$ cat config.mk
export PLATFORM = asap7
export DESIGN_NAME = apb_master_flat
export DESIGN_NICKNAME = d
export VERILOG_FILES = /design/src/rtl/apb_master_if.sv /design/src/rtl/apb_master.sv /design/src/flat_wrapper.sv
export SDC_FILE = /design/constraint.sdc
export NUM_CORES = 1
export LEC_CHECK = 0
export ABC_AREA = 1
export BUFFER_PORTS_ARGS = -buffer_cell BUFx4_ASAP7_75t_R
export CAP_MARGIN = 10
export CORE_MARGIN = 1
export CORE_UTILIZATION = 52
export CORNER = WC
export DETAILED_ROUTE_END_ITERATION = 8
export PLACE_DENSITY = 0.87
export REMOVE_ABC_BUFFERS = 1
export SLEW_MARGIN = 10
export SYNTH_ARGS = -nofsm -noshare
export SYNTH_HDL_FRONTEND = slang
export SYNTH_SLANG_ARGS = --single-unit
$ cat constraint.sdc
# times in ps, capacitances in fF
create_clock -name i_clk -period 390 [get_ports i_clk]
set_input_delay 19.5 -clock i_clk [delete_from_list [all_inputs] [get_ports i_clk]]
set_output_delay 19.5 -clock i_clk [all_outputs]
set_load 10 [all_outputs]
$ cat src/rtl/apb_master_if.sv
// Command/response port and APB bus of the APB initiator, grouped as one bundle.
// "master" is the view of apb_master itself; "slave" is the view of whatever surrounds it.
interface apb_master_if #(
    parameter int ADDR_WIDTH = 8,
    parameter int DATA_WIDTH = 32
);
    localparam int STRB_WIDTH = DATA_WIDTH / 8;

    logic                  i_cmd_valid;
    logic                  o_cmd_ready;
    logic                  i_cmd_write;
    logic [ADDR_WIDTH-1:0] i_cmd_addr;
    logic [DATA_WIDTH-1:0] i_cmd_wdata;
    logic [STRB_WIDTH-1:0] i_cmd_strb;

    logic                  o_rsp_valid;
    logic                  i_rsp_ready;
    logic [DATA_WIDTH-1:0] o_rsp_rdata;
    logic                  o_rsp_err;
    logic                  o_rsp_timeout;

    logic                  o_psel;
    logic                  o_penable;
    logic                  o_pwrite;
    logic [ADDR_WIDTH-1:0] o_paddr;
    logic [DATA_WIDTH-1:0] o_pwdata;
    logic [STRB_WIDTH-1:0] o_pstrb;
    logic                  i_pready;
    logic                  i_pslverr;
    logic [DATA_WIDTH-1:0] i_prdata;

    modport master (
        input  i_cmd_valid, i_cmd_write, i_cmd_addr, i_cmd_wdata, i_cmd_strb,
        output o_cmd_ready,
        output o_rsp_valid, o_rsp_rdata, o_rsp_err, o_rsp_timeout,
        input  i_rsp_ready,
        output o_psel, o_penable, o_pwrite, o_paddr, o_pwdata, o_pstrb,
        input  i_pready, i_pslverr, i_prdata
    );

    modport slave (
        output i_cmd_valid, i_cmd_write, i_cmd_addr, i_cmd_wdata, i_cmd_strb,
        input  o_cmd_ready,
        input  o_rsp_valid, o_rsp_rdata, o_rsp_err, o_rsp_timeout,
        output i_rsp_ready,
        input  o_psel, o_penable, o_pwrite, o_paddr, o_pwdata, o_pstrb,
        output i_pready, i_pslverr, i_prdata
    );
endinterface

$ cat src/rtl/apb_master.sv
// APB3/APB4 initiator: one command in, one SETUP+ACCESS transfer out, one response back.
// Single outstanding transfer, optional ACCESS-phase timeout, fully registered bus outputs.
module apb_master #(
    parameter int ADDR_WIDTH = 8,
    parameter int DATA_WIDTH = 32,
    parameter int TIMEOUT    = 16
) (
    input logic          i_clk,
    input logic          i_reset,
    apb_master_if.master bus
);
    localparam int STRB_WIDTH  = DATA_WIDTH / 8;
    localparam int CNT_WIDTH   = (TIMEOUT > 0) ? $clog2(TIMEOUT + 1) : 1;
    localparam int TO_LAST_INT = (TIMEOUT > 0) ? TIMEOUT - 1 : 0;
    localparam logic [CNT_WIDTH-1:0] TO_LAST = TO_LAST_INT[CNT_WIDTH-1:0];

    typedef enum logic [1:0] {
        IDLE,
        SETUP,
        ACCESS,
        RESP
    } state_t;

    state_t                state_q;
    logic                  psel_q;
    logic                  penable_q;
    logic                  pwrite_q;
    logic [ADDR_WIDTH-1:0] paddr_q;
    logic [DATA_WIDTH-1:0] pwdata_q;
    logic [STRB_WIDTH-1:0] pstrb_q;
    logic                  rsp_valid_q;
    logic [DATA_WIDTH-1:0] rsp_rdata_q;
    logic                  rsp_err_q;
    logic                  rsp_timeout_q;
    logic [CNT_WIDTH-1:0]  cnt_q;
    logic                  timeout_hit;

    // With TIMEOUT == 0 the counter exists but never triggers an abort.
    assign timeout_hit = (TIMEOUT > 0) && (cnt_q == TO_LAST);

    always_ff @(posedge i_clk) begin
        if (i_reset) begin
            state_q       <= IDLE;
            psel_q        <= 1'b0;
            penable_q     <= 1'b0;
            pwrite_q      <= 1'b0;
            paddr_q       <= '0;
            pwdata_q      <= '0;
            pstrb_q       <= '0;
            rsp_valid_q   <= 1'b0;
            rsp_rdata_q   <= '0;
            rsp_err_q     <= 1'b0;
            rsp_timeout_q <= 1'b0;
            cnt_q         <= '0;
        end else begin
            case (state_q)
                IDLE: begin
                    if (bus.i_cmd_valid) begin
                        state_q   <= SETUP;
                        psel_q    <= 1'b1;
                        penable_q <= 1'b0;
                        pwrite_q  <= bus.i_cmd_write;
                        paddr_q   <= bus.i_cmd_addr;
                        pwdata_q  <= bus.i_cmd_write ? bus.i_cmd_wdata : '0;
                        pstrb_q   <= bus.i_cmd_write ? bus.i_cmd_strb : '0;
                        cnt_q     <= '0;
                    end
                end
                SETUP: begin
                    state_q   <= ACCESS;
                    penable_q <= 1'b1;
                end
                ACCESS: begin
                    // A completing slave takes priority over a timeout in the same cycle.
                    if (bus.i_pready) begin
                        state_q       <= RESP;
                        psel_q        <= 1'b0;
                        penable_q     <= 1'b0;
                        rsp_valid_q   <= 1'b1;
                        rsp_rdata_q   <= (!pwrite_q && !bus.i_pslverr) ? bus.i_prdata : '0;
                        rsp_err_q     <= bus.i_pslverr;
                        rsp_timeout_q <= 1'b0;
                    end else if (timeout_hit) begin
                        state_q       <= RESP;
                        psel_q        <= 1'b0;
                        penable_q     <= 1'b0;
                        rsp_valid_q   <= 1'b1;
                        rsp_rdata_q   <= '0;
                        rsp_err_q     <= 1'b1;
                        rsp_timeout_q <= 1'b1;
                    end else begin
                        cnt_q <= cnt_q + 1'b1;
                    end
                end
                RESP: begin
                    if (bus.i_rsp_ready) begin
                        state_q     <= IDLE;
                        rsp_valid_q <= 1'b0;
                    end
                end
                default: state_q <= IDLE;
            endcase
        end
    end

    assign bus.o_cmd_ready   = (state_q == IDLE);
    assign bus.o_psel        = psel_q;
    assign bus.o_penable     = penable_q;
    assign bus.o_pwrite      = pwrite_q;
    assign bus.o_paddr       = paddr_q;
    assign bus.o_pwdata      = pwdata_q;
    assign bus.o_pstrb       = pstrb_q;
    assign bus.o_rsp_valid   = rsp_valid_q;
    assign bus.o_rsp_rdata   = rsp_rdata_q;
    assign bus.o_rsp_err     = rsp_err_q;
    assign bus.o_rsp_timeout = rsp_timeout_q;
endmodule

$ cat src/flat_wrapper.sv
// flat-port wrapper written by rule: the top's interface ports become plain ports
module apb_master_flat 
#(
    parameter int ADDR_WIDTH = 8,
    parameter int DATA_WIDTH = 32,
    parameter int TIMEOUT    = 16
)
  (i_clk, i_reset, bus_i_cmd_valid, bus_i_cmd_write, bus_i_cmd_addr, bus_i_cmd_wdata, bus_i_cmd_strb, bus_o_cmd_ready, bus_o_rsp_valid, bus_o_rsp_rdata, bus_o_rsp_err, bus_o_rsp_timeout, bus_i_rsp_ready, bus_o_psel, bus_o_penable, bus_o_pwrite, bus_o_paddr, bus_o_pwdata, bus_o_pstrb, bus_i_pready, bus_i_pslverr, bus_i_prdata);
  apb_master_if #(.ADDR_WIDTH(ADDR_WIDTH), .DATA_WIDTH(DATA_WIDTH)) bus_i ();
  input logic i_clk;
  input logic i_reset;
  input wire logic [$bits(bus_i.i_cmd_valid)-1:0] bus_i_cmd_valid;
  input wire logic [$bits(bus_i.i_cmd_write)-1:0] bus_i_cmd_write;
  input wire logic [$bits(bus_i.i_cmd_addr)-1:0] bus_i_cmd_addr;
  input wire logic [$bits(bus_i.i_cmd_wdata)-1:0] bus_i_cmd_wdata;
  input wire logic [$bits(bus_i.i_cmd_strb)-1:0] bus_i_cmd_strb;
  output wire logic [$bits(bus_i.o_cmd_ready)-1:0] bus_o_cmd_ready;
  output wire logic [$bits(bus_i.o_rsp_valid)-1:0] bus_o_rsp_valid;
  output wire logic [$bits(bus_i.o_rsp_rdata)-1:0] bus_o_rsp_rdata;
  output wire logic [$bits(bus_i.o_rsp_err)-1:0] bus_o_rsp_err;
  output wire logic [$bits(bus_i.o_rsp_timeout)-1:0] bus_o_rsp_timeout;
  input wire logic [$bits(bus_i.i_rsp_ready)-1:0] bus_i_rsp_ready;
  output wire logic [$bits(bus_i.o_psel)-1:0] bus_o_psel;
  output wire logic [$bits(bus_i.o_penable)-1:0] bus_o_penable;
  output wire logic [$bits(bus_i.o_pwrite)-1:0] bus_o_pwrite;
  output wire logic [$bits(bus_i.o_paddr)-1:0] bus_o_paddr;
  output wire logic [$bits(bus_i.o_pwdata)-1:0] bus_o_pwdata;
  output wire logic [$bits(bus_i.o_pstrb)-1:0] bus_o_pstrb;
  input wire logic [$bits(bus_i.i_pready)-1:0] bus_i_pready;
  input wire logic [$bits(bus_i.i_pslverr)-1:0] bus_i_pslverr;
  input wire logic [$bits(bus_i.i_prdata)-1:0] bus_i_prdata;
  assign bus_i.i_cmd_valid = bus_i_cmd_valid;
  assign bus_i.i_cmd_write = bus_i_cmd_write;
  assign bus_i.i_cmd_addr = bus_i_cmd_addr;
  assign bus_i.i_cmd_wdata = bus_i_cmd_wdata;
  assign bus_i.i_cmd_strb = bus_i_cmd_strb;
  assign bus_o_cmd_ready = bus_i.o_cmd_ready;
  assign bus_o_rsp_valid = bus_i.o_rsp_valid;
  assign bus_o_rsp_rdata = bus_i.o_rsp_rdata;
  assign bus_o_rsp_err = bus_i.o_rsp_err;
  assign bus_o_rsp_timeout = bus_i.o_rsp_timeout;
  assign bus_i.i_rsp_ready = bus_i_rsp_ready;
  assign bus_o_psel = bus_i.o_psel;
  assign bus_o_penable = bus_i.o_penable;
  assign bus_o_pwrite = bus_i.o_pwrite;
  assign bus_o_paddr = bus_i.o_paddr;
  assign bus_o_pwdata = bus_i.o_pwdata;
  assign bus_o_pstrb = bus_i.o_pstrb;
  assign bus_i.i_pready = bus_i_pready;
  assign bus_i.i_pslverr = bus_i_pslverr;
  assign bus_i.i_prdata = bus_i_prdata;
  apb_master #(.ADDR_WIDTH(ADDR_WIDTH), .DATA_WIDTH(DATA_WIDTH), .TIMEOUT(TIMEOUT)) u_core (.i_clk(i_clk), .i_reset(i_reset), .bus(bus_i));
endmodule
==> impl_metrics.toml, run 1 <==
[sta]
fin_setup_tns_ps = 0
skew_ps = 6.425
worst_slew_pin_slew_ps = 179.2
relSlewSlack_pct = 43.99
fin_crit_sh_pct = 93.94
setup_viol_count_final = 0
finalMaxSlewViolations = 0
fmax_mhz = 2729
rsz0062_at_grt = "false"
finalHoldViolCount = 0
period_minus_slack_ps = 366.4

[detailed_routing]
via_per_inst = 5.975
wl_m3_um = 641
wl_m4_um = 189
first_iter_violations = 103
wl_um = 1456
drc_errors = 0
m2_length_um = 560
final_antenna_net_count = 0
post_drt_wl_per_cell_um = 1.647
vias = 5282
firstDrtPassIters = 2

[pwr]
power_density_mw_per_mm2 = 6634
power_leakage_nw = 1362
vdd_drop_max_mv = 5.750
power.total_mw = 0.6026

[global_route]
grt_pass1_vias = 5107
grt_max_degree = 38
grt.total_usage_pct = 10.24
grt_overflow_total = 0
grt_first_pass_wirelength_um = 2367

[final_layout]
nets = 880
fillers = 604
design_area_um2 = 90.83
register_area_um2 = 25.95
final_layout_size_suffix_gt1_share_pct = 45.89
final_util_pct = 73.41
antenna_cells = 0
fin_cells = 884
areaGrowthSynthToFinish_pct = 38.23
multiInputGateArea_um2 = 30.87

[synthesis]
ys_ff_latch = 89
yosys_warnings = 1
synth.top_cell.area_share_pct = 39.49
synthXorXnorAreaFrac_pct = 0.2441
yosysMostFrequentCell = "INVx1"
synth_compound_area_share_pct = 18.42
syn-cell-area_um2 = 65.71
synth_comb_area_leader = "simple AND/OR/NAND/NOR gates"
ys_async_sr_fraction_pct = 0
yosysTopAreaCell = "DFFHQNx1"
synth_area_leaders = "DFFHQNx1, NOR2x1, OA21x2, INVx1, OAI21x1"
synth-seq-area-share_pct = 39.49
ys_types = 24
synth_ff_type = "DFFHQNx1"
synthTopCellsByCount = "INVx1, DFFHQNx1, NOR2x1"
synthAdderAreaFrac_pct = 0
synth-simple-area-share_pct = 28.31
syn_avg_cell_area_um2 = 0.1147
syn_inst = 573

[run]
max_cap_violations = 0

[die]
die_area_um2 = 175.3
die_w_um = 13.24
num_rows = 41
start_util_pct = 53.10
coreArea_um2 = 123.7
ioPinCount = 166
die_y_um = 13.24

[clock_tree]
clock-root-buffer = "BUFx4"
clk_path_buf_depth = 2
cts_num_sinks = 89
cts.clk_slew.worst_paths_ps = 39
h-tree-depth = 3
cts_buffers = 9
insertion_delay_ps = 93
cts_tree = "done"

[setup_path]
slowest_delay_ps = 92
path_max_fanout = 33
cp.arrival_ps = 347
cp_cell_sequence = "INVx1, BUFx3, BUFx4f"
cp_data_required_time_ps = 371
slowest_stage = "DFFHQNx1"
worstSetupStartpointType = "flop"
crit_type = "flop to output port"
path_buf_inv = 3
end_kind = "output port"
path_delay_family = "buffers and inverters"

[worst_hold_path]
hp-class = "primary input to flop"

[status]
status = "finished, final reports clean"

[placed_design]
port_buffers = 165
post_dp_cell_area_um2 = 84.27
place_congestion = 0.5634
post-dp-hpwl_um = 1061
place_inst = 806
-- cell type report --
| class | count | area share (%) |
|---|---|---|
| Clock buffer | 16 | 2.215 |
| Inverter | 130 | 6.404 |
| Multi-Input combinational cell | 317 | 33.98 |
| Sequential cell | 89 | 28.57 |
| Tap cell | 82 | 2.632 |
| Timing Repair Buffer | 250 | 26.20 |
-- path summary, 6_finish.rpt --
path	startpoint	end	slack [ps]	depth (start not counted)
worst max-delay path	u_core.bus.o_pwrite	bus_o_pwrite	24	3
worst min-delay path	bus_i_prdata[22]	u_core.bus.o_rsp_rdata[22]	6	5
worst max register to register	u_core.cnt_q[3]	u_core.cnt_q[1]	26	6
worst min register to register	u_core.bus.o_rsp_timeout	u_core.bus.o_rsp_timeout	93	3
-- sequential cells by signal, summed over array words and instances (netlist names) --
| signal | cells |
|---|---|
| u_core.bus.o_paddr | 8 |
| u_core.bus.o_rsp_timeout | 1 |
| u_core.bus.o_pstrb | 4 |
| u_core.bus.o_rsp_err | 1 |
| u_core.cnt_q | 5 |
| u_core.bus.o_penable | 1 |
| u_core.bus.o_rsp_rdata | 32 |
| u_core.bus.o_pwdata | 32 |
| u_core.state_q | 2 |
| u_core.bus.o_rsp_valid | 1 |
| u_core.bus.o_psel | 1 |
| u_core.bus.o_pwrite | 1 |
-- per-layer routing --
| layer | up-vias | share of wire [%] | GRT usage (%) |
|---|---|---|---|
| M2 | 2671 | 38 | 23.19 |
| M4 | 69 | 13 | 4.925 |
| M6 | 0 | 0 | 0 |
| M5 | 0 | 4.4 | 4.079 |
| M1 | 2194 | - | - |
| M7 | - | 0 | 0 |
| M3 | 348 | 44 | 18.56 |
-- where the power goes --
group	switching [mW]	internal (mW)	total, mW
clock	0.0682	0.0740	0.142
combinational	0.128	0.0871	0.216
sequential	0.00687	0.237	0.245
total	0.203	0.399	0.603
-- cell usage in the layout, fill, tap and decap left out --
cell type	Yosys	final
AND2x2	35	35
AND3x1	37	37
AND4x1	1	1
AO21x1	5	5
AOI21x1	15	15
BUFx10	0	1
BUFx2	22	75
BUFx24	0	1
BUFx3	11	3
BUFx4	0	173
BUFx4f	1	3
BUFx5	0	1
BUFx6f	3	9
DFFHQNx1	89	89
INVx1	126	125
INVx2	2	2
INVx3	2	2
INVx4	0	1
NAND2x1	12	12
NAND2x2	2	2
NAND3x1	6	6
NOR2x1	74	74
NOR2x2	2	2
NOR3x1	1	1
OA21x2	56	56
OAI21x1	36	36
OR2x2	1	1
OR3x1	33	33
XNOR2x2	1	1
-- through the flow --
step	worst slack, ps	hold WS [ps]
5_1_grt	5.161	0.2936
3_5_place_dp	29.28	72.71
3_3_place_gp	39.19	71.19
6_report	23.63	6.239
4_1_cts	4.797	2.876
2_1_floorplan	-497.2	10.82
-- worst reg2reg max path, delay by kind of cell (launching register included) --
kind,cells,stage delay (ps)
flip-flops,1,101
AND/OR/NAND/NOR,3,87
buffers and inverters,1,64
AO/OA/AOI/OAI,2,93
-- repair_timing --
item	4_1_cts	5_1_grt
hold buffers	60	0
setup endpoints to repair	0	2
setup buffers	0	2
hold endpoints to repair	56	0
gates resized for setup	0	1
-- kinds of logic after synthesis --
| logic type | Yosys count |
|---|---|
| flops | 89 |
| compound gates | 112 |
| simple gates | 204 |
| xor+xnor | 1 |
| buf+inv | 167 |
Note: power is estimated with default switching activity, not from simulation.
==> run 2: changes to the inputs <==
- CORE_ASPECT_RATIO: unset -> 0.7
- CORE_UTILIZATION: 52 -> 47
- PLACE_DENSITY: 0.87 -> 0.83
- clock period: 390 -> 310 ps (I/O delays scaled with it)
==> run 2 against run 1 <==
  * The flow now finishes with violations (negative setup slack)
  * Routed wire length up 11%
  * Flip-flop and latch count unchanged
  * Final cell count up 5.4%
  * Clock power up 34%
  * Power up 32%
  * Sequential power up 25%
  * Register-to-register slack worse by 55 ps
  * Non-clock buffer count up 58
  * Via count up 5.9%
  * Final area up 6.6%
  * Die area up 9.4%
  * Utilization down 2.7 points
  * Critical endpoint is now u_core.bus.o_rsp_rdata[29]
  * Highest routed layer unchanged
==> impl_metrics.toml, run 2 (synthesis results as in run 1) <==
[global_route]
grt_busiest_layer = "M2"
m2_usage_pct = 22.23
grt_overflow_total = 0
grt.total_usage_pct = 10.36
grt_pass1_vias = 5433
grt_max_degree = 38
grt_first_pass_wirelength_um = 2564
m4_usage_pct = 5.960
use_m3_pct = 19.96

[clock_tree]
cts_tree = "done"
cts_buffers = 9
clock-root-buffer = "BUFx4"
cts_num_sinks = 89
h-tree-depth = 3
cts.clk_slew.worst_paths_ps = 43
clk_path_buf_depth = 2
insertion_delay_ps = 97

[setup_path]
path_buf_inv = 2
worstSetupStartpointType = "flop"
cp_data_required_time_ps = 385
startpoint = "u_core.cnt_q[0]"
reg2reg_to = "u_core.bus.o_rsp_rdata[29]"
reg2reg_from = "u_core.cnt_q[0]"
cp.arrival_ps = 414
path_max_fanout = 15
r2r_slack_ps = -29
end_kind = "flop"
crit_type = "flop to flop"
path_delay_family = "simple AND/OR/NAND/NOR gates"
rr_worst_depth = 7
cp_cell_sequence = "NOR2x2, NAND3x1, AOI21x1, BUFx6f, BUFx12f, AND2x2, NOR2x1"
slowest_stage = "DFFHQNx1"
slowest_delay_ps = 102

[worst_hold_path]
hold_path.startpoint = "bus_i_cmd_wdata[25]"
min_delay_path_depth = 4
hp-class = "primary input to flop"
holdPathEnd = "u_core.bus.o_pwdata[25]"

[die]
num_rows = 36
die_y_um = 11.89
ioPinCount = 166
coreArea_um2 = 137.0
start_util_pct = 47.97
die_w_um = 16.13
die_area_um2 = 191.8

[sta]
setup_viol_count_final = 81
finalMaxSlewViolations = 0
relSlewSlack_pct = 65.04
worst_slew_pin_slew_ps = 111.9
period_minus_slack_ps = 339.1
fmax_mhz = 2949
rsz0062_at_grt = "true"
finalWorstSetupSlack_ps = -29.14
fin_crit_sh_pct = 109.4
finalHoldViolCount = 0
skew_ps = 6.926

[detailed_routing]
firstDrtPassIters = 3
vias = 5596
wl_um = 1621
final_antenna_net_count = 0
first_iter_violations = 118
via_per_inst = 6.004
drc_errors = 0
post_drt_wl_per_cell_um = 1.739

[final_layout]
multiInputGateArea_um2 = 31.06
nets = 938
fillers = 607
final_util_pct = 70.69
antenna_cells = 0
final_cell_mix = "BUFx4, INVx1, BUFx2"
final_common_cell = "BUFx4"
areaGrowthSynthToFinish_pct = 47.37
register_area_um2 = 25.95
design_area_um2 = 96.84
final_layout_size_suffix_gt1_share_pct = 49.88

[pwr]
power.total_mw = 0.7947
vdd_drop_max_mv = 3.428
power_leakage_nw = 1506
power_density_mw_per_mm2 = 8207

[placed_design]
post_dp_cell_area_um2 = 85.23
place_ws_ps = -22.09
port_buffers = 165
place_congestion = 0.5700
post-dp-hpwl_um = 1082

[status]
status = "complete, but fails checks"
violations = "negative setup slack"

[run]
max_cap_violations = 0
## run 2: cell count changes in the layout (fill, tap and decap cells not counted), sizes merged
| cell | previous run | this run |
|---|---|---|
| BUF | 266 | 321 |
| CKINVDC | 0 | 1 |
| INV | 130 | 132 |
## run 2: cell type report
type                            count  share of cell area [%]
Clock inverter                      3                  0.5269
Multi-Input combinational cell    317                   32.07
Clock buffer                       13                   1.897
Inverter                          130                   6.022
Tap cell                           72                   2.168
Sequential cell                    89                   26.80
Timing Repair Buffer              308                   30.52
## run 2: repair_timing
action / 4_1_cts / 5_1_grt
hold buffers: 91 / 0
resized for setup: 20 / 18
setup endpoints to repair: 88 / 90
pin swaps: 4 / 5
cloned: 1 / 3
setup buffers: 5 / 3
endpoints found under the hold margin: 83 / 0
## run 2: worst max-delay path by stage
| stage | end | cells past startpoint |
|---|---|---|
| 6_report | u_core.bus.o_rsp_rdata[29] | 7 |
| 5_1_grt | u_core.bus.o_rsp_rdata[28] | 7 |
| 4_1_cts | u_core.bus.o_rsp_rdata[3] | 6 |
| 3_5_place_dp | u_core.bus.o_pwdata[15] | 5 |
| 3_3_place_gp | u_core.bus.o_rsp_rdata[28] | 6 |
| 2_1_floorplan | u_core.cnt_q[1] | 5 |
## run 2: per-stage QoR
step	TNS (ps)	hold WS, ps	instances
CTS	-1231	4.133	926
detailed placement	-1079	69.96	813
global route	-2236	3.536	932
finish	-1337	9.033	932
global placement	-856.7	69.89	813
floorplan	-34856	6.822	536
## run 2: worst register-to-register path, stage by stage (launching register included)
cell	delay [ps]
DFFHQNx1	102
NOR2x2	34
NAND3x1	32
AOI21x1	22
BUFx6f	40
BUFx12f	33
AND2x2	39
NOR2x1	16
## run 2: power by group
group	total [mW]	internal [mW]	switching, mW
sequential	0.307	0.298	0.00872
combinational	0.298	0.129	0.168
clock	0.190	0.0948	0.0948
total	0.795	0.522	0.271
## run 2: per-layer routing
layer,share of wire [%],wire length [µm]
M4,14,219
M5,3.7,60
M7,0,0
M2,38,615
M6,0,0
M3,45,726
==> run 3: changes to the inputs <==
- CAP_MARGIN: 10 -> 30
- SKIP_LAST_GASP: unset -> 1
==> run 3 against run 2 <==
  * The run still ends with negative setup slack unresolved
  * Power barely moved
  * First-iteration DRC count fell by 4.2%
  * Sequential share of layout area barely moved
  * Global-route usage did not move
  * Critical path type unchanged
  * Highest routed layer unchanged
==> impl_metrics.toml, run 3 (synthesis results as in run 1) <==
[setup_path]
cp_data_required_time_ps = 385
path_max_fanout = 15
cp.arrival_ps = 414
reg2reg_to = "u_core.bus.o_rsp_rdata[29]"
end_kind = "flop"
crit_type = "flop to flop"
reg2reg_from = "u_core.cnt_q[0]"
rr_worst_depth = 7
r2r_slack_ps = -29
startpoint = "u_core.cnt_q[0]"
worstSetupStartpointType = "flop"

[worst_hold_path]
min_delay_path_depth = 4
hp-class = "primary input to flop"
hold_path.startpoint = "bus_i_cmd_wdata[25]"
holdPathEnd = "u_core.bus.o_pwdata[25]"

[final_layout]
final_layout_size_suffix_gt1_share_pct = 49.88
nets = 938
fillers = 606
final_util_pct = 70.65
final_common_cell = "BUFx4"
final_cell_mix = "BUFx4, INVx1, BUFx2"
design_area_um2 = 96.78
fin_cells = 932
antenna_cells = 0
areaGrowthSynthToFinish_pct = 47.28

[detailed_routing]
m2_length_um = 616
final_antenna_net_count = 0
wl_m4_um = 219
drc_errors = 0
post_drt_wl_per_cell_um = 1.741
firstDrtPassIters = 3
first_iter_violations = 113
wl_um = 1623
wl_m3_um = 727
dr.max_layer_used = "M5"
via_per_inst = 6.005
vias = 5597

[sta]
worst_slew_pin_slew_ps = 111.9
period_minus_slack_ps = 339.2
finalMaxSlewViolations = 0
timing.hold.ws_ps = 8.905
setup_viol_count_final = 81
finalHoldViolCount = 0
fmax_mhz = 2948
rsz0062_at_grt = "true"
fin_crit_sh_pct = 109.4
fin_setup_tns_ps = -1337
relSlewSlack_pct = 65.04
finalWorstSetupSlack_ps = -29.23
skew_ps = 6.923

[run]
max_cap_violations = 0

[global_route]
grt_pass1_vias = 5433
grt_overflow_total = 0
grt_first_pass_wirelength_um = 2564
grt_max_degree = 38
grt.total_usage_pct = 10.36

[pwr]
vdd_drop_max_mv = 3.428
power.total_mw = 0.7945
power_leakage_nw = 1504
power_density_mw_per_mm2 = 8210

[status]
violations = "negative setup slack"
status = "complete, but fails checks"

[die]
ioPinCount = 166
die_y_um = 11.89
start_util_pct = 47.97
num_rows = 36
die_w_um = 16.13
die_area_um2 = 191.8
coreArea_um2 = 137.0

[placed_design]
post_dp_cell_area_um2 = 85.23
post-dp-hpwl_um = 1082
place_congestion = 0.5700
place_ws_ps = -22.09
place_inst = 813
port_buffers = 165

[clock_tree]
clk_path_buf_depth = 2
cts.clk_slew.worst_paths_ps = 43
cts_buffers = 9
cts_tree = "done"
insertion_delay_ps = 97
cts_num_sinks = 89
h-tree-depth = 3
clock-root-buffer = "BUFx4"
run 3: changes by cell type in the layout (fill, tap and decap cells not counted):
cell / previous run / this run
AND2x4: 2 / 1
AND2x2: 33 / 34
run 3: worst max path at each step:
stage | to | slack, ps
floorplan | u_core.cnt_q[1] | -577
global placement | u_core.bus.o_rsp_rdata[28] | -19
detailed placement | u_core.bus.o_pwdata[15] | -22
CTS | u_core.bus.o_rsp_rdata[3] | -27
global route | u_core.bus.o_rsp_rdata[28] | -40
finish | u_core.bus.o_rsp_rdata[29] | -29
run 3: routing by layer:
metal | global-route usage (%) | vias up
M1 | - | 2310
M3 | 19.96 | 374
M7 | 0 | -
M2 | 22.23 | 2844
M4 | 5.960 | 69
M6 | 0 | 0
M5 | 2.587 | 0
run 3: where the power goes:
part           switching (mW)  internal, mW  total [mW]
Combinational           0.168         0.129       0.298
Sequential            0.00873         0.298       0.307
Clock                  0.0948        0.0948       0.190
Total                   0.271         0.522       0.795
run 3: cell type report:
cell class              instances  area, µm²  area share [%]
inverters                     130      5.832           6.026
clock inverters                 3     0.5103          0.5273
repair buffers                308      29.55           30.54
flip-flops and latches         89      25.95           26.82
well taps                      72      2.100           2.169
clock buffers                  13      1.837           1.898
multi-input cells             317      31.00           32.03
run 3: worst max-delay path: stages (launching register included):
cell      delay (ps)
DFFHQNx1         102
NOR2x2            34
NAND3x1           31
AOI21x1           22
BUFx6f            40
BUFx12f           33
AND2x2            35
NOR2x1            16
run 3: timing repair:
action,4_1_cts,5_1_grt
setup endpoints to repair,88,90
setup buffers,5,3
endpoints found under the hold margin,83,0
gates resized for setup,19,18
hold buffers,91,0
gates cloned,1,3
pin swaps,3,6
